This design was run with a modified .lib file in place of the original IHP SG13G2 PDK's. Gate delays, capacitances and power were changed (see the excerpt below), so these are not the results of the original IHP SG13G2. The PDK's .lef, .gds and wire RC files are unchanged.

**src/rtl/uart_bridge_pkg.sv**
```systemverilog
// Shared constants and state encodings for the serial-to-bus debug bridge.
// Optional bus timeout is enabled by defining BUS_TIMEOUT_EN.
package uart_bridge_pkg;

   localparam int OVERSAMPLE = 16;
   localparam int TICK_W     = $clog2(OVERSAMPLE);

   localparam logic [7:0] CMD_READ  = 8'h52;
   localparam logic [7:0] CMD_WRITE = 8'h57;
   localparam logic [7:0] RSP_OK    = 8'h4B;
   localparam logic [7:0] RSP_ERR   = 8'h3F;

   typedef enum logic [2:0] {
      ST_IDLE,
      ST_ADDR_HI,
      ST_ADDR_LO,
      ST_DATA,
      ST_BUS,
      ST_RESP
   } cmd_state_t;

   typedef enum logic [1:0] {
      RX_IDLE,
      RX_START,
      RX_DATA,
      RX_STOP
   } rx_state_t;

endpackage

```
**src/rtl/uart_bus_bridge_if.sv**
```systemverilog
// Initiator-side bus of the bridge: request/RW/address/write data out,
// acknowledge and read data back from the addressed target.
interface uart_bus_bridge_if;

   logic        o_bus_req;
   logic        o_RW;
   logic [15:0] o_addr;
   logic [7:0]  o_wdata;
   logic        i_bus_ack;
   logic [7:0]  i_rdata;

   modport master (
      output o_bus_req, o_RW, o_addr, o_wdata,
      input  i_bus_ack, i_rdata
   );

   modport slave (
      input  o_bus_req, o_RW, o_addr, o_wdata,
      output i_bus_ack, i_rdata
   );

endinterface

```
**src/rtl/uart_byte_rx.sv**
```systemverilog
// 16x-oversampled UART receiver with input synchronizer; emits a one-cycle
// rx_valid with the byte, or a one-cycle frame_err when the stop bit is 0.
module uart_byte_rx
   import uart_bridge_pkg::*;
(
   input  logic       clk,
   input  logic       reset,
   input  logic       tick,
   input  logic       rx_line,
   output logic       rx_valid,
   output logic [7:0] rx_byte,
   output logic       frame_err
);

   logic              sync1, sync2, rx_prev;
   rx_state_t         state, state_nx;
   logic [TICK_W-1:0] tick_cnt, tick_cnt_nx;
   logic [2:0]        bit_cnt, bit_cnt_nx;
   logic [7:0]        shift, shift_nx;
   logic              valid_nx, err_nx;

   // NOTE: sequential state uses non-blocking assignments so every register
   // samples the pre-edge values, independent of statement order.
   always_ff @(posedge clk or posedge reset) begin
      if (reset) begin
         sync1     <= 1'b1;
         sync2     <= 1'b1;
         rx_prev   <= 1'b1;
         state     <= RX_IDLE;
         tick_cnt  <= '0;
         bit_cnt   <= '0;
         shift     <= '0;
         rx_valid  <= 1'b0;
         frame_err <= 1'b0;
      end else begin
         sync1     <= rx_line;
         sync2     <= sync1;
         rx_prev   <= sync2;
         state     <= state_nx;
         tick_cnt  <= tick_cnt_nx;
         bit_cnt   <= bit_cnt_nx;
         shift     <= shift_nx;
         rx_valid  <= valid_nx;
         frame_err <= err_nx;
      end
   end

   // NOTE: every output of this block gets a default first; a path that
   // leaves one unassigned would infer a latch.
   always_comb begin
      state_nx    = state;
      tick_cnt_nx = tick_cnt;
      bit_cnt_nx  = bit_cnt;
      shift_nx    = shift;
      valid_nx    = 1'b0;
      err_nx      = 1'b0;
      case (state)
         RX_IDLE: begin
            if (rx_prev && !sync2) begin
               state_nx    = RX_START;
               tick_cnt_nx = '0;
            end
         end
         RX_START: begin
            // Mid-start re-check rejects glitches shorter than half a bit.
            if (tick) begin
               tick_cnt_nx = tick_cnt + 1'b1;
               if (tick_cnt == TICK_W'(OVERSAMPLE / 2 - 1)) begin
                  tick_cnt_nx = '0;
                  bit_cnt_nx  = '0;
                  state_nx    = sync2 ? RX_IDLE : RX_DATA;
               end
            end
         end
         RX_DATA: begin
            if (tick) begin
               tick_cnt_nx = tick_cnt + 1'b1;
               if (tick_cnt == TICK_W'(OVERSAMPLE - 1)) begin
                  shift_nx   = {sync2, shift[7:1]};
                  bit_cnt_nx = bit_cnt + 1'b1;
                  if (bit_cnt == 3'd7) state_nx = RX_STOP;
               end
            end
         end
         RX_STOP: begin
            if (tick) begin
               tick_cnt_nx = tick_cnt + 1'b1;
               if (tick_cnt == TICK_W'(OVERSAMPLE - 1)) begin
                  state_nx = RX_IDLE;
                  valid_nx = sync2;
                  err_nx   = !sync2;
               end
            end
         end
         default: state_nx = RX_IDLE;
      endcase
   end

   assign rx_byte = shift;

endmodule

```
**src/rtl/uart_bus_bridge.sv**
```systemverilog
// Serial-to-bus initiator: 'R'/'W' host commands become single bus cycles and
// each is answered with one byte. Define BUS_TIMEOUT_EN to bound the ack wait.
module uart_bus_bridge
   import uart_bridge_pkg::*;
#(
   parameter int CLOCK_DIVISOR = 289
`ifdef BUS_TIMEOUT_EN
   , parameter int TIMEOUT_CYCLES = 1024
`endif
) (
   input  logic              clk,
   input  logic              reset,
   input  logic              i_UART_TX,
   output logic              o_UART_RX,
   uart_bus_bridge_if.master bus,
   output logic              o_busy,
   output logic              o_frame_err
);

   localparam int DIV_W = (CLOCK_DIVISOR > 1) ? $clog2(CLOCK_DIVISOR) : 1;

   logic [DIV_W-1:0]  div_cnt;
   logic              tick;
   logic              rx_valid;
   logic [7:0]        rx_byte;
   cmd_state_t        state, state_nx;
   logic              rw;
   logic [15:0]       addr;
   logic [7:0]        wdata;
   logic [7:0]        rsp_byte;
   logic [9:0]        tx_shift;
   logic [TICK_W-1:0] tx_tick_cnt;
   logic [3:0]        tx_bit_cnt;
   logic              tx_last;
   logic              timeout;
   logic              bus_req;
   logic              busy;
   logic              is_cmd;

   always_ff @(posedge clk or posedge reset) begin
      if (reset) begin
         div_cnt <= '0;
         tick    <= 1'b0;
      end else if (div_cnt == DIV_W'(CLOCK_DIVISOR - 1)) begin
         div_cnt <= '0;
         tick    <= 1'b1;
      end else begin
         div_cnt <= div_cnt + 1'b1;
         tick    <= 1'b0;
      end
   end

   uart_byte_rx u_rx (
      .clk       (clk),
      .reset     (reset),
      .tick      (tick),
      .rx_line   (i_UART_TX),
      .rx_valid  (rx_valid),
      .rx_byte   (rx_byte),
      .frame_err (o_frame_err)
   );

`ifdef BUS_TIMEOUT_EN
   logic [10:0] to_cnt;

   always_ff @(posedge clk or posedge reset) begin
      if (reset)                to_cnt <= '0;
      else if (state == ST_BUS) to_cnt <= to_cnt + 1'b1;
      else                      to_cnt <= '0;
   end

   assign timeout = (state == ST_BUS) && (to_cnt == 11'(TIMEOUT_CYCLES - 1));
`else
   assign timeout = 1'b0;
`endif

   assign is_cmd  = (rx_byte == CMD_READ) || (rx_byte == CMD_WRITE);
   assign tx_last = tick && (tx_tick_cnt == TICK_W'(OVERSAMPLE - 1)) &&
                    (tx_bit_cnt == 4'd1);

   always_ff @(posedge clk or posedge reset) begin
      if (reset) state <= ST_IDLE;
      else       state <= state_nx;
   end

   // Bytes arriving in BUS/RESP fall through untouched; the receiver keeps
   // framing on its own, so the next command still lines up.
   always_comb begin
      state_nx = state;
      bus_req  = 1'b0;
      busy     = 1'b1;
      rsp_byte = RSP_ERR;
      case (state)
         ST_IDLE: begin
            busy = 1'b0;
            if (rx_valid && is_cmd) state_nx = ST_ADDR_HI;
         end
         ST_ADDR_HI: if (rx_valid) state_nx = ST_ADDR_LO;
         ST_ADDR_LO: if (rx_valid) state_nx = rw ? ST_BUS : ST_DATA;
         ST_DATA:    if (rx_valid) state_nx = ST_BUS;
         ST_BUS: begin
            bus_req = 1'b1;
            // Ack takes priority over a timeout landing on the same edge.
            if (bus.i_bus_ack) begin
               rsp_byte = rw ? bus.i_rdata : RSP_OK;
               state_nx = ST_RESP;
            end else if (timeout) begin
               state_nx = ST_RESP;
            end
         end
         ST_RESP: if (tx_last) state_nx = ST_IDLE;
         default: state_nx = ST_IDLE;
      endcase
   end

   always_ff @(posedge clk or posedge reset) begin
      if (reset) begin
         rw          <= 1'b1;
         addr        <= '0;
         wdata       <= '0;
         tx_shift    <= '1;
         tx_tick_cnt <= '0;
         tx_bit_cnt  <= '0;
      end else begin
         case (state)
            ST_IDLE:    if (rx_valid && is_cmd) rw <= (rx_byte == CMD_READ);
            ST_ADDR_HI: if (rx_valid) addr[15:8] <= rx_byte;
            ST_ADDR_LO: if (rx_valid) addr[7:0]  <= rx_byte;
            ST_DATA:    if (rx_valid) wdata      <= rx_byte;
            ST_BUS: begin
               if (bus.i_bus_ack || timeout) begin
                  tx_shift    <= {1'b1, rsp_byte, 1'b0};
                  tx_tick_cnt <= '0;
                  tx_bit_cnt  <= 4'd10;
               end
            end
            ST_RESP: begin
               if (tick) begin
                  tx_tick_cnt <= tx_tick_cnt + 1'b1;
                  if (tx_tick_cnt == TICK_W'(OVERSAMPLE - 1)) begin
                     tx_shift   <= {1'b1, tx_shift[9:1]};
                     tx_bit_cnt <= tx_bit_cnt - 1'b1;
                  end
               end
            end
            default: ;
         endcase
      end
   end

   assign o_UART_RX     = tx_shift[0];
   assign o_busy        = busy;
   assign bus.o_bus_req = bus_req;
   assign bus.o_RW      = rw;
   assign bus.o_addr    = addr;
   assign bus.o_wdata   = wdata;

endmodule

```
**src/flat_wrapper.sv**
```systemverilog
// flat-port wrapper written by rule: the top's interface ports become plain ports
module uart_bus_bridge_flat import uart_bridge_pkg::*;
#(
   parameter int CLOCK_DIVISOR = 289

)
  (clk, reset, i_UART_TX, o_UART_RX, o_busy, o_frame_err, bus_o_bus_req, bus_o_RW, bus_o_addr, bus_o_wdata, bus_i_bus_ack, bus_i_rdata);
  uart_bus_bridge_if bus_i ();
  input  logic clk;
  input  logic reset;
  input  logic i_UART_TX;
  output logic o_UART_RX;
  output logic o_busy;
  output logic o_frame_err;
  output wire logic [$bits(bus_i.o_bus_req)-1:0] bus_o_bus_req;
  output wire logic [$bits(bus_i.o_RW)-1:0] bus_o_RW;
  output wire logic [$bits(bus_i.o_addr)-1:0] bus_o_addr;
  output wire logic [$bits(bus_i.o_wdata)-1:0] bus_o_wdata;
  input wire logic [$bits(bus_i.i_bus_ack)-1:0] bus_i_bus_ack;
  input wire logic [$bits(bus_i.i_rdata)-1:0] bus_i_rdata;
  assign bus_o_bus_req = bus_i.o_bus_req;
  assign bus_o_RW = bus_i.o_RW;
  assign bus_o_addr = bus_i.o_addr;
  assign bus_o_wdata = bus_i.o_wdata;
  assign bus_i.i_bus_ack = bus_i_bus_ack;
  assign bus_i.i_rdata = bus_i_rdata;
  uart_bus_bridge #(.CLOCK_DIVISOR(CLOCK_DIVISOR)) u_core (.clk(clk), .reset(reset), .i_UART_TX(i_UART_TX), .o_UART_RX(o_UART_RX), .bus(bus_i), .o_busy(o_busy), .o_frame_err(o_frame_err));
endmodule
```
**config.mk**
```make
export PLATFORM = ihp-sg13g2
export DESIGN_NAME = uart_bus_bridge_flat
export DESIGN_NICKNAME = d
export VERILOG_FILES = /design/src/rtl/uart_bridge_pkg.sv /design/src/rtl/uart_bus_bridge_if.sv /design/src/rtl/uart_byte_rx.sv /design/src/rtl/uart_bus_bridge.sv /design/src/flat_wrapper.sv
export SDC_FILE = /design/constraint.sdc
export NUM_CORES = 1
export LEC_CHECK = 0
export CORE_ASPECT_RATIO = 1.25
export CORE_MARGIN = 20
export CORE_UTILIZATION = 40
export DETAILED_ROUTE_END_ITERATION = 10
export DONT_BUFFER_PORTS = 1
export LIB_FILES = /design/modified/sg13g2_stdcell_typ_1p20V_25C.lib
export SLEW_MARGIN = 25
export SYNTH_ARGS = -nofsm -noshare
export SYNTH_HDL_FRONTEND = slang
export SYNTH_SLANG_ARGS = --single-unit
```
**constraint.sdc**
```tcl
create_clock -name clk -period 1.8 [get_ports clk]
set_input_delay 0.36 -clock clk [delete_from_list [all_inputs] [get_ports clk]]
set_output_delay 0.36 -clock clk [all_outputs]
set_load 0.02 [all_outputs]
```
**ihp-sg13g2_excerpts/config.mk**
```make
# Some lines of ihp-sg13g2/config.mk
# The design's config.mk overrides what is set with ?=.
export DONT_USE_CELLS += \
sg13g2_lgcp_1 \
sg13g2_sighold \
sg13g2_slgcp_1 \
sg13g2_dfrbp_2
export IO_PLACER_V ?= Metal2
export IO_PLACER_H ?= Metal3
export CORE_MARGIN ?= 17.5
export PLACE_DENSITY ?= 0.65
export MIN_ROUTING_LAYER    ?= Metal2
export MAX_ROUTING_LAYER    ?= Metal5
```
**ihp-sg13g2_excerpts/tech.lef**
```lef
# Some lines of ihp-sg13g2/lef/sg13g2_tech.lef
LAYER Metal1
  TYPE ROUTING ;
  DIRECTION HORIZONTAL ;
  PITCH 0.42 ;
  WIDTH 0.16 ;
END Metal1
LAYER Metal2
  TYPE ROUTING ;
  DIRECTION VERTICAL ;
  PITCH 0.48 ;
  WIDTH 0.20 ;
END Metal2
LAYER Metal3
  TYPE ROUTING ;
  DIRECTION HORIZONTAL ;
  PITCH 0.42 ;
  WIDTH 0.20 ;
END Metal3
LAYER Metal4
  TYPE ROUTING ;
  DIRECTION VERTICAL ;
  PITCH 0.48 ;
  WIDTH 0.20 ;
END Metal4
LAYER Metal5
  TYPE ROUTING ;
  DIRECTION HORIZONTAL ;
  PITCH 0.42 ;
  WIDTH 0.20 ;
END Metal5
# Some lines of ihp-sg13g2/lef/sg13g2_stdcell.lef
SITE CoreSite
  CLASS CORE ;
  SIZE 0.48 BY 3.78 ;
END CoreSite
```
**ihp-sg13g2_excerpts/setRC.tcl**
```tcl
# Some lines of ihp-sg13g2/setRC.tcl
# Resistance in kohm and capacitance in pF, per um of wire. Final timing uses extracted values instead.
set_layer_rc -layer Metal2 -resistance 2.53519E-03 -capacitance 1.69121E-04
set_layer_rc -layer Metal3 -resistance 1.54329E-03 -capacitance 1.82832E-04
set_layer_rc -layer Metal4 -resistance 6.31424E-04 -capacitance 1.66454E-04
set_layer_rc -layer Metal5 -resistance 6.84051E-04 -capacitance 8.57431E-05
set_wire_rc -signal -resistance 2.07259E-03 -capacitance 1.73072E-04
set_wire_rc -clock -resistance 2.48603E-03 -capacitance 1.44812E-04
```
**ihp-sg13g2_excerpts/modified/cells.lib**
```liberty
/* Modified .lib (not the original IHP SG13G2 values) */
/* An excerpt, not the whole library; the values are the modified ones that the flow read. It holds,
   for a selection of cell families, the type with the most total area after synthesis (run 1). Some
   cells of the worst setup path after synthesis (run 1) are included. Some of that path's arcs have
   their delay table, with only the index points near the path's slews and loads. Of an arc's
   conditions, only those that set its delay on the path are kept. Further tables are examples, with
   their first few index points only. Everything else is left out. */
/* /design/modified/sg13g2_stdcell_typ_1p20V_25C.lib (modified) */
library (sg13g2_stdcell_typ_1p20V_25C) {
  delay_model : table_lookup;
  capacitive_load_unit (1,pf);
  leakage_power_unit : "1pW";
  time_unit : "1ns";
  voltage_unit : "1V";
  nom_voltage : 1.2;
  power_lut_template (POWER_7x7ds1) {
    variable_1 : input_transition_time;
    variable_2 : total_output_net_capacitance;
  }
  lu_table_template (TIMING_DELAY_7x7ds1) {
    variable_1 : input_net_transition;
    variable_2 : total_output_net_capacitance;
  }
  power_lut_template (passive_POWER_7x1ds1) {
    variable_1 : input_transition_time;
  }
  cell (sg13g2_a21oi_1) {
    area : 9.072;
    cell_leakage_power : 175.15;
    pin (Y) {
      direction : "output";
      function : "!((A1*A2)+B1)";
      max_capacitance : 0.3;
      timing () {
        related_pin : "A1";
        timing_sense : negative_unate;
        timing_type : combinational;
        cell_rise (TIMING_DELAY_7x7ds1) {
          index_1 ("0.0186, 0.0966");
          index_2 ("0.001, 0.0234");
          values ( \
            "0.0440956, 0.167981", \
            "0.0682889, 0.198492" \
          );
        }
      }
    }
    pin (A1) {
      direction : "input";
      capacitance : 0.00262211;
    }
    pin (A2) {
      direction : "input";
      capacitance : 0.00265306;
    }
    pin (B1) {
      direction : "input";
      capacitance : 0.00250411;
    }
  }
  cell (sg13g2_and2_1) {
    area : 9.072;
    cell_leakage_power : 209.167;
    pin (X) {
      direction : "output";
      function : "(A*B)";
      max_capacitance : 0.3;
      timing () {
        related_pin : "B";
        timing_sense : positive_unate;
        timing_type : combinational;
        cell_fall (TIMING_DELAY_7x7ds1) {
          index_1 ("0.0186, 0.0966");
          index_2 ("0.001, 0.0234");
          values ( \
            "0.046698, 0.0896534", \
            "0.0739981, 0.117813" \
          );
        }
      }
    }
    pin (A) {
      direction : "input";
      capacitance : 0.00221203;
    }
    pin (B) {
      direction : "input";
      capacitance : 0.00220642;
    }
  }
  cell (sg13g2_buf_2) {
    area : 9.072;
    cell_leakage_power : 355.828;
    pin (X) {
      direction : "output";
      function : "A";
      max_capacitance : 0.6;
      timing () {
        related_pin : "A";
        timing_sense : positive_unate;
        timing_type : combinational;
        cell_fall (TIMING_DELAY_7x7ds1) {
          index_1 ("0.0186, 0.0966");
          index_2 ("0.001, 0.0468, 0.078");
          values ( \
            "0.0482277, 0.0968287, 0.124588", \
            "0.0768897, 0.126518, 0.154344" \
          );
        }
      }
    }
    pin (A) {
      direction : "input";
      capacitance : 0.00206922;
    }
  }
  cell (sg13g2_dfrbpq_1) {
    area : 48.9888;
    cell_leakage_power : 934.244;
    pin (Q) {
      direction : "output";
      function : "IQ";
      max_capacitance : 0.3;
      timing () {
        related_pin : "CLK";
        timing_sense : non_unate;
        timing_type : rising_edge;
        cell_rise (TIMING_DELAY_7x7ds1) {
          index_1 ("0.0186, 0.0966, 0.174");
          index_2 ("0.001, 0.0234");
          values ( \
            "0.123486, 0.175029", \
            "0.153168, 0.205165", \
            "0.173446, 0.225348" \
          );
        }
      }
    }
    pin (CLK) {
      direction : "input";
      capacitance : 0.00285277;
      internal_power () {
        rise_power (passive_POWER_7x1ds1) {
          index_1 ("0.0186, 0.0966, 0.174");
          values ( \
            "0.0149132, 0.0143917, 0.0144273" \
          );
        }
      }
    }
    pin (D) {
      direction : "input";
      capacitance : 0.00146221;
    }
    pin (RESET_B) {
      direction : "input";
      capacitance : 0.00523926;
    }
    ff (IQ,IQN) {
      clear : "RESET_B'";
      clocked_on : "CLK";
      next_state : "D";
    }
  }
  cell (sg13g2_inv_1) {
    area : 5.4432;
    cell_leakage_power : 73.0837;
    pin (Y) {
      direction : "output";
      function : "!(A)";
      max_capacitance : 0.3;
      timing () {
        related_pin : "A";
        timing_sense : negative_unate;
        timing_type : combinational;
        cell_rise (TIMING_DELAY_7x7ds1) {
          index_1 ("0.0186, 0.0966");
          index_2 ("0.001, 0.0234, 0.039");
          values ( \
            "0.0211816, 0.0874438, 0.131981", \
            "0.0410284, 0.1312, 0.177512" \
          );
        }
      }
    }
    pin (A) {
      direction : "input";
      capacitance : 0.0026954;
    }
  }
  cell (sg13g2_mux2_1) {
    area : 18.144;
    cell_leakage_power : 436.02;
    pin (X) {
      direction : "output";
      function : "(!S*A0)+(S*A1)";
      max_capacitance : 0.3;
      timing () {
        related_pin : "A0";
        timing_sense : positive_unate;
        timing_type : combinational;
        cell_fall (TIMING_DELAY_7x7ds1) {
          index_1 ("0.0186, 0.0966, 0.174");
          index_2 ("0.001, 0.0234, 0.039");
          values ( \
            "0.0835794, 0.14759, 0.17982", \
            "0.110753, 0.175701, 0.208092", \
            "0.13134, 0.198239, 0.230885" \
          );
        }
      }
      internal_power () {
        related_pin : "S";
        rise_power (POWER_7x7ds1) {
          index_1 ("0.0186, 0.0966, 0.174");
          index_2 ("0.001, 0.0234, 0.039");
          values ( \
            "0.0146136, 0.0152264, 0.0152706", \
            "0.0144665, 0.0150482, 0.0151423", \
            "0.0144163, 0.014884, 0.0149832" \
          );
        }
      }
    }
    pin (A0) {
      direction : "input";
      capacitance : 0.00316983;
    }
    pin (A1) {
      direction : "input";
      capacitance : 0.00328846;
    }
    pin (S) {
      direction : "input";
      capacitance : 0.00575735;
    }
  }
  cell (sg13g2_nand2_1) {
    area : 7.2576;
    cell_leakage_power : 181.99;
    pin (Y) {
      direction : "output";
      function : "!(A*B)";
      max_capacitance : 0.3;
      timing () {
        related_pin : "A";
        timing_sense : negative_unate;
        timing_type : combinational;
        cell_rise (TIMING_DELAY_7x7ds1) {
          index_1 ("0.0186, 0.0966, 0.174");
          index_2 ("0.001, 0.0234, 0.039");
          values ( \
            "0.0165841, 0.063408, 0.0949701", \
            "0.0319051, 0.0945445, 0.127232", \
            "0.0395509, 0.119215, 0.155807" \
          );
        }
      }
    }
    pin (A) {
      direction : "input";
      capacitance : 0.00279935;
    }
    pin (B) {
      direction : "input";
      capacitance : 0.00288878;
    }
  }
  cell (sg13g2_nor2_1) {
    area : 7.2576;
    cell_leakage_power : 114.434;
    pin (Y) {
      direction : "output";
      function : "!(A+B)";
      max_capacitance : 0.3;
      timing () {
        related_pin : "A";
        timing_sense : negative_unate;
        timing_type : combinational;
        cell_fall (TIMING_DELAY_7x7ds1) {
          index_1 ("0.0186, 0.0966");
          index_2 ("0.001, 0.0234");
          values ( \
            "0.0256499, 0.0781927", \
            "0.0524654, 0.125712" \
          );
        }
      }
    }
    pin (A) {
      direction : "input";
      capacitance : 0.00237173;
    }
    pin (B) {
      direction : "input";
      capacitance : 0.00227687;
    }
  }
  cell (sg13g2_nor3_2) {
    area : 16.3296;
    pin (Y) {
      direction : "output";
      function : "!(A+B+C)";
      max_capacitance : 0.6;
      timing () {
        related_pin : "C";
        timing_sense : negative_unate;
        timing_type : combinational;
        cell_rise (TIMING_DELAY_7x7ds1) {
          index_1 ("0.0186, 0.0966");
          index_2 ("0.001, 0.0468, 0.078");
          values ( \
            "0.0472239, 0.258597, 0.398574", \
            "0.0709179, 0.288496, 0.429205" \
          );
        }
      }
    }
    pin (A) {
      direction : "input";
      capacitance : 0.00449256;
    }
    pin (B) {
      direction : "input";
      capacitance : 0.0044864;
    }
    pin (C) {
      direction : "input";
      capacitance : 0.00434604;
    }
  }
  cell (sg13g2_o21ai_1) {
    area : 9.072;
    cell_leakage_power : 187.427;
    pin (Y) {
      direction : "output";
      function : "!((A1+A2)*B1)";
      max_capacitance : 0.3;
      timing () {
        related_pin : "B1";
        timing_sense : negative_unate;
        timing_type : combinational;
        when : "(!A1 * A2)";
        cell_rise (TIMING_DELAY_7x7ds1) {
          index_1 ("0.0186, 0.0966");
          index_2 ("0.001, 0.0234");
          values ( \
            "0.0191342, 0.07582", \
            "0.0364942, 0.107497" \
          );
        }
      }
      internal_power () {
        related_pin : "B1";
        rise_power (POWER_7x7ds1) {
          index_1 ("0.0186, 0.0966, 0.174");
          index_2 ("0.001, 0.0234");
          values ( \
            "0.00300348, 0.00391429", \
            "0.00273149, 0.00349569", \
            "0.00299445, 0.00323915" \
          );
        }
      }
    }
    pin (A1) {
      direction : "input";
      capacitance : 0.00252866;
    }
    pin (A2) {
      direction : "input";
      capacitance : 0.00250545;
    }
    pin (B1) {
      direction : "input";
      capacitance : 0.00240722;
    }
  }
  cell (sg13g2_or2_1) {
    area : 9.072;
    cell_leakage_power : 137.874;
    pin (X) {
      direction : "output";
      function : "(A+B)";
      max_capacitance : 0.3;
      timing () {
        related_pin : "A";
        timing_sense : positive_unate;
        timing_type : combinational;
        cell_rise (TIMING_DELAY_7x7ds1) {
          index_1 ("0.0186, 0.0966");
          index_2 ("0.001, 0.0234, 0.039");
          values ( \
            "0.0563667, 0.122341, 0.165774", \
            "0.0935304, 0.160028, 0.203514" \
          );
        }
      }
    }
    pin (A) {
      direction : "input";
      capacitance : 0.00266625;
    }
    pin (B) {
      direction : "input";
      capacitance : 0.00248089;
    }
  }
  cell (sg13g2_xnor2_1) {
    area : 14.5152;
    cell_leakage_power : 338.895;
    pin (Y) {
      direction : "output";
      function : "!(A^B)";
      max_capacitance : 0.3;
      timing () {
        related_pin : "A";
        timing_sense : non_unate;
        timing_type : combinational;
        cell_rise (TIMING_DELAY_7x7ds1) {
          index_1 ("0.0186, 0.0966");
          index_2 ("0.001, 0.0234, 0.039");
          values ( \
            "0.0511323, 0.17523, 0.259766", \
            "0.0770215, 0.205468, 0.290346" \
          );
        }
      }
    }
    pin (A) {
      direction : "input";
      capacitance : 0.00607153;
    }
    pin (B) {
      direction : "input";
      capacitance : 0.00549537;
    }
  }
}
```
The following results are with the modified .lib, not the original.
* Cells and area after synthesis (run 1), for the excerpt's cell types
** Cells by type
- dfrbpq_1 :: count 77, area 3772.1 sq um
- mux2_1 :: count 31, area 562.5 sq um
- o21ai_1 :: count 33, area 299.4 sq um
- a21oi_1 :: count 22, area 199.6 sq um
- nand2_1 :: count 26, area 188.7 sq um
- nor2_1 :: count 17, area 123.4 sq um
- xnor2_1 :: count 7, area 101.6 sq um
- and2_1 :: count 9, area 81.6 sq um
- inv_1 :: count 14, area 76.2 sq um
- buf_2 :: count 6, area 54.4 sq um
- nor3_2 :: count 2, area 32.7 sq um
- or2_1 :: count 3, area 27.2 sq um
- types not in the excerpt (20) :: count 77, area 838.2 sq um
- all cells :: count 324, area 6357.6 sq um

* Slew, load and delay along the worst setup path after synthesis (run 1)
OpenSTA, ideal clock, no wires.
** Launch
- Kind :: input -> register
- Arrival at the input port :: 0.3600 ns
** Arc by arc
- mux2_1 :: arc A0 to X, transitions fall to fall, input transition 0.0000 ns, fanout 2, output load 0.0046 pF, arc delay 0.0873 ns, output arrival 0.4473 ns
- and2_1 :: arc B to X, transitions fall to fall, input transition 0.0341 ns, fanout 1, output load 0.0020 pF, arc delay 0.0541 ns, output arrival 0.5014 ns
- buf_2 :: arc A to X, transitions fall to fall, input transition 0.0143 ns, fanout 6, output load 0.0149 pF, arc delay 0.0614 ns, output arrival 0.5628 ns
- o21ai_1 :: arc B1 to Y, transitions fall to rise, input transition 0.0282 ns, fanout 4, output load 0.0093 pF, arc delay 0.0429 ns, output arrival 0.6057 ns
- buf_4 :: arc A to X, transitions rise to rise, input transition 0.0937 ns, fanout 10, output load 0.0284 pF, arc delay 0.1057 ns, output arrival 0.7114 ns
- nor2_1 :: arc A to Y, transitions rise to fall, input transition 0.0377 ns, fanout 1, output load 0.0042 pF, arc delay 0.0405 ns, output arrival 0.7519 ns
- nor3_2 :: arc C to Y, transitions fall to rise, input transition 0.0282 ns, fanout 1, output load 0.0014 pF, arc delay 0.0522 ns, output arrival 0.8041 ns
** End of the path
- Data arrival time :: 0.8041 ns
- Data required time :: 1.7012 ns
- Setup slack :: 0.8971 ns

The following results are with the modified .lib, not the original.
==> results of run 1 <==
## final cells by class
type	count	area (µm²)	share of cell area
flip-flops and latches	77	3770	0.552
multi-input cells	217	2340	0.343
clock buffers	20	435	0.0637
repair buffers	28	205	0.0300
inverters	14	78.0	0.0114
## cell families (layout without fill, tap and decap cells)
| logic type | count (synthesis) | after routing | share of synthesized area |
|---|---|---|---|
| AO/OA/AOI/OAI | 62 | 62 | 0.0927 |
| AND/OR/NAND/NOR | 114 | 114 | 0.164 |
| buffers and inverters | 30 | 62 | 0.0382 |
| flip-flops | 77 | 77 | 0.593 |
| XOR/XNOR | 10 | 10 | 0.0228 |
| multiplexers | 31 | 31 | 0.0885 |
## worst reg2reg max path, stage delays in order, from the launching register on
cell	delay, ns
dfrbpq_1	0.16
buf_1	0.11
nor2b_2	0.15
nand2_2	0.08
o21ai_1	0.19
buf_1	0.15
a21o_1	0.11
## final timing paths
check,end,depth (start not counted),startpoint
max in group asynchronous,u_core.tx_bit_cnt[3],4,reset
hold / removal,u_core.u_rx.sync2,0,u_core.u_rx.sync1
setup / recovery,o_busy,3,u_core.state[1]
setup reg to reg,u_core.tx_shift[8],6,u_core.state[2]
min in group asynchronous,u_core.u_rx.sync1,1,reset
hold reg to reg,u_core.u_rx.sync2,0,u_core.u_rx.sync1
## power breakdown
part,switching [W],internal [W]
logic,0.000275,0.000243
registers,0.0000449,0.00334
clock network,0.000416,0.000911
total,0.000735,0.00449
## state kept, by name (all words and copies together), names as in the netlist
register / cells
u_core.state: 3
u_core.u_rx.bit_cnt: 3
u_core.u_rx.sync1: 1
u_core.u_rx.rx_prev: 1
u_core.tx_tick_cnt: 4
u_core.bus.o_RW: 1
u_core.div_cnt: 9
u_core.u_rx.rx_valid: 1
u_core.bus.o_wdata: 8
u_core.u_rx.tick_cnt: 4
u_core.bus.o_addr: 16
u_core.u_rx.rx_byte: 8
u_core.u_rx.state: 2
u_core.u_rx.sync2: 1
u_core.tx_shift: 9
u_core.u_rx.frame_err: 1
u_core.tx_bit_cnt: 4
u_core.tick: 1
## cell usage after synthesis, types with 4 or more instances
master	number	area (µm²)
nand2b_1	8	72.6
xnor2_1	7	102
mux2_1	31	562
nor2_1	17	123
dfrbpq_1	77	3770
nor3_1	8	72.6
nand3b_1	5	63.5
nand2_1	26	189
and2_1	9	81.6
nor2b_1	5	45.4
nand3_1	14	127
inv_1	14	76.2
nor4_1	6	65.3
buf_2	6	54.4
a21o_1	4	50.8
a21oi_1	22	200
o21ai_1	33	299
buf_1	7	50.8
## through the flow
step                      worst slack [ns]  area (µm²)  total power (W)  utilization  instances
after global placement               0.786        6400          0.00391        0.419        336
after detailed placement             0.758        6400          0.00392        0.419        336
after global routing                 0.505        6830          0.00538        0.447        356
final                                0.573        6830          0.00523        0.447        356
after CTS                            0.580        6830          0.00525        0.447        356
after floorplan                      0.591        6360          0.00384            -        324
## per-layer routing
metal   GRT usage  vias up  share of wire
Metal4          0        0          0.019
Metal2      0.129     1050           0.55
Metal5          0        -              0
Metal3     0.0760       39           0.43
Metal1          -     1242              -
==> results.yml, run 1 <==
status:
  status: "finished, violations left"
  violations: "max-fanout violations"
clock_network:
  clk_latency_ns: 0.23
  clock-root-buffer: "buf_4"
  htreeDepth: 4
  cts_tree: "done"
  hold_buffers: 0
  ctsResizeCount: 0
  cts_buffers: 17
  clk_pin_slew_ns: 0.02
  clk_path_buf_depth: 2
  clock-sinks: 77
  cts_setup_buffers: 0
die:
  rows: 36
  core_mm2: 0.0153
  nWellTaps: 0
  die_area_mm2: 0.0276
  die_h_um: 181
  pin_count: 41
  die_w_um: 153
  initial_core_util: 0.416
yosys:
  yosys_warnings: 1
  synth-seq-cells: 77
  syn_area_mm2: 0.00636
  syn_nets: 336
  synth_flop_cell: "dfrbpq_1"
  syn_area_per_cell_um2: 19.6
  syn_inst: 324
  yosysSeqAreaShare: 0.593
  synthDistinctLibCells: 32
detailed_routing:
  drc: 0
  wl_metal4_um: 182
  firstDrtPassIters: 4
  drtIter0Drc: 122
  routed_via_density: 6.55
  via_count: 2331
  dr_wl_metal3_mm: 4.10
  ant_nets: 0
  drt-total-wl_mm: 9.55
  metal2_length_mm: 5.27
  wl_per_cell_um: 26.8
setup_path:
  path_buf_inv: 2
  setup.worst_path.end_class: "output port"
  cp_top_family: "buffers and inverters"
  worst_ep_arrival_time_ns: 0.87
  start_kind: "flip-flop"
  worstSetupPathType: "flip-flop to output port"
  path_max_fanout: 8
  crit_chain: "buf_1, nor3_1, inv_1"
  cpMaxStageDelayCell: "dfrbpq_1"
  reg2reg_setup_slack_ns: 0.76
  slowest_delay_ns: 0.18
  crit_required_ns: 1.44
run:
  drv_cap: 0
sta:
  fin_tns_setup_ns: 0
  fmax_ghz: 0.815
  setup_viol: 0
  slew_viol_final: 0
  drv_fanout: 1
  hold-worst-slack_ns: 0.153
  final_hold_viol_count: 0
  rsz0062_at_grt: "false"
  relSlewSlack: 0.883
  tightest_slew_ns: 0.292
  fin_crit_ns: 1.23
  fin_skew_ns: 0.00286
  final_min_period_over_clock_period: 0.682
global_routing:
  grt_max_degree: 17
  grtUsageTotal: 0.0497
  grt_pass1_wl_mm: 15.8
  grt_pass1_vias: 2421
  grt_antenna_before_repair: 0
  grt_overflow_total: 0
final_layout:
  area_growth_pct: 7.48
  fillers: 892
  final_cell_mix: "dfrbpq_1, o21ai_1, mux2_1"
  fin_nets: 367
  antenna_cells: 0
  layout-drive-gt1-share: 0.0787
  layout_commonest_cell: "dfrbpq_1"
power_and_ir_drop:
  p_per_area_mw_per_mm2: 765
  ir_drop_uv: 9450
  p_leak_nw: 1290
placed_design:
  io_buffer_count: 0
  hpwl_mm: 7.31
  globalplace.congestion: 0.485
hold_path:
  hold_class: "flip-flop to flip-flop"
(Power assumes the default switching activity.)
==> run 2, diff against run 1 <==
- clock period: 1.8 -> 1.06 ns (I/O delays scaled with it)
The following results are with the modified .lib, not the original.
==> run 2 against run 1 <==
The run still ends with max-fanout violations unresolved. Die area did not move. Worst hold slack got worse by 0.13 ns. Clock-buffer cell count did not move. Routed wire length rose by 1.7%. Sequential power rose by 70%. Clock power rose by 69%. Global-route usage rose by 0.068 points. Final cell count rose by 2.0%. First-iteration DRC count fell by 33%. Register-to-register slack got worse by 0.62 ns. Core utilization rose by 0.49 points. Critical path type unchanged. Highest routed layer unchanged.
==> results.yml, run 2 (synthesized netlist as in run 1, its figures left out) <==
status:
  status: "finished, violations left"
  violations: "max-fanout violations"
setup_path:
  reg2reg_from: "u_core.u_rx.rx_valid"
  reg2reg_depth: 6
  setup.worst_path.end_class: "output port"
  slowest_delay_ns: 0.15
  worstSetupPathType: "flip-flop to output port"
  cpMaxStageDelayCell: "dfrbpq_1"
  crit_required_ns: 0.85
  start_kind: "flip-flop"
  crit-reg2reg-capture: "u_core.bus.o_addr[14]"
  reg2reg_setup_slack_ns: 0.14
  worst_ep_arrival_time_ns: 0.73
  crit_chain: "buf_1, nor3_2, inv_2"
  path_max_fanout: 7
run:
  drv_cap: 0
power_and_ir_drop:
  p_per_area_mw_per_mm2: 1290
  p_seq_frac: 0.648
  total_power_w: 0.00888
  intPower_w: 0.00764
  combPwrFrac: 0.099
  ir_drop_uv: 9090
  pwr-share-clk: 0.253
  switching_share: 0.139
  p_leak_nw: 1300
  p_switching_w: 0.00124
sta:
  slew_viol_final: 0
  rsz0062_at_grt: "false"
  final_min_period_over_clock_period: 0.888
  drv_fanout: 1
  relSlewSlack: 0.903
  fin_tns_setup_ns: 0
  hold-worst-slack_ns: 0.0240
  setup_viol: 0
  final_hold_viol_count: 0
  tightest_slew_ns: 0.242
  fin_skew_ns: 0.00305
  fmax_ghz: 1.06
  fin_crit_ns: 0.941
clock_network:
  clk_latency_ns: 0.23
  cts_buffers: 17
  ctsResizeCount: 1
  cts_setup_buffers: 0
  clock-sinks: 77
  hold_buffers: 0
  cts_tree: "done"
  clk_pin_slew_ns: 0.02
  htreeDepth: 4
  clk_path_buf_depth: 2
  clock-root-buffer: "buf_4"
placed_design:
  globalplace.congestion: 0.484
  hpwl_mm: 7.26
  io_buffer_count: 0
global_routing:
  grt_antenna_before_repair: 0
  grtUsageTotal: 0.0504
  grt_overflow_total: 0
  grt_max_degree: 17
  grt_pass1_vias: 2443
  grt_pass1_wl_mm: 15.6
die:
  rows: 36
  initial_core_util: 0.416
  nWellTaps: 0
  pin_count: 41
  die_area_mm2: 0.0276
  die_w_um: 153
  die_h_um: 181
  core_mm2: 0.0153
detailed_routing:
  wl_per_cell_um: 26.8
  ant_nets: 0
  via_count: 2372
  firstDrtPassIters: 4
  drt-total-wl_mm: 9.72
  drc: 0
  drtIter0Drc: 82
  routed_via_density: 6.53
hold_path:
  hold_end: "u_core.u_rx.sync1"
  worstHoldStart: "i_UART_TX"
  hold_depth: 1
  hold_class: "input pin to flip-flop"
final_layout:
  largest_reg_flops: 16
  final_cell_mix: "dfrbpq_1, buf_1, o21ai_1"
  fin_nets: 374
  final_core_util: 0.452
  antenna_cells: 0
  layout_commonest_cell: "dfrbpq_1"
  layout-drive-gt1-share: 0.0854
  area_growth_pct: 8.65
## run 2: cell type report
type	count	area, µm²
clock buffers	20	435
fillers	855	8380
inverters	14	83.5
multi-input cells	217	2360
flip-flops and latches	77	3770
repair buffers	35	256
## run 2: per-stage QoR
stage / setup WS (ns) / instance area (µm²) / cells
4_1_cts: 0.0214 / 6890 / 363
2_1_floorplan: 0.272 / 6360 / 324
3_5_place_dp: 0.142 / 6450 / 343
5_1_grt: 0.0600 / 6910 / 363
3_3_place_gp: 0.137 / 6450 / 343
6_report: 0.119 / 6910 / 363
## run 2: worst max-delay path by stage
stage / from / to / depth (start not counted)
floorplan: u_core.tick / u_core.u_rx.rx_byte[1] / 5
global placement: u_core.u_rx.rx_byte[6] / u_core.state[0] / 5
detailed placement: u_core.u_rx.rx_byte[4] / u_core.state[0] / 5
CTS: u_core.state[1] / o_busy / 3
global route: u_core.state[1] / o_busy / 3
finish: u_core.state[1] / o_busy / 3
## run 2: power by group through the flow
stage | Combinational [W] | Sequential (W) | Clock (W)
after floorplan | 0.000771 | 0.00575 | 0
after global routing | 0.000980 | 0.00577 | 0.00239
final | 0.000875 | 0.00576 | 0.00225
after detailed placement | 0.000868 | 0.00580 | 0
after CTS | 0.000877 | 0.00576 | 0.00229
after global placement | 0.000859 | 0.00579 | 0
## run 2: worst max-delay path: cells and delay by family, from the launching register on
family | cells | cell delay [ns]
and+or+nand+nor | 1 | 0.15
buffers and inverters | 2 | 0.19
DFF | 1 | 0.15
## run 2: metal layers
| layer | part of all wire | track usage | routed length (µm) |
|---|---|---|---|
| Metal2 | 0.54 | 0.126 | 5200 |
| Metal3 | 0.45 | 0.0804 | 4350 |
| Metal4 | 0.017 | 0 | 165 |
| Metal5 | 0 | 0 | 0 |
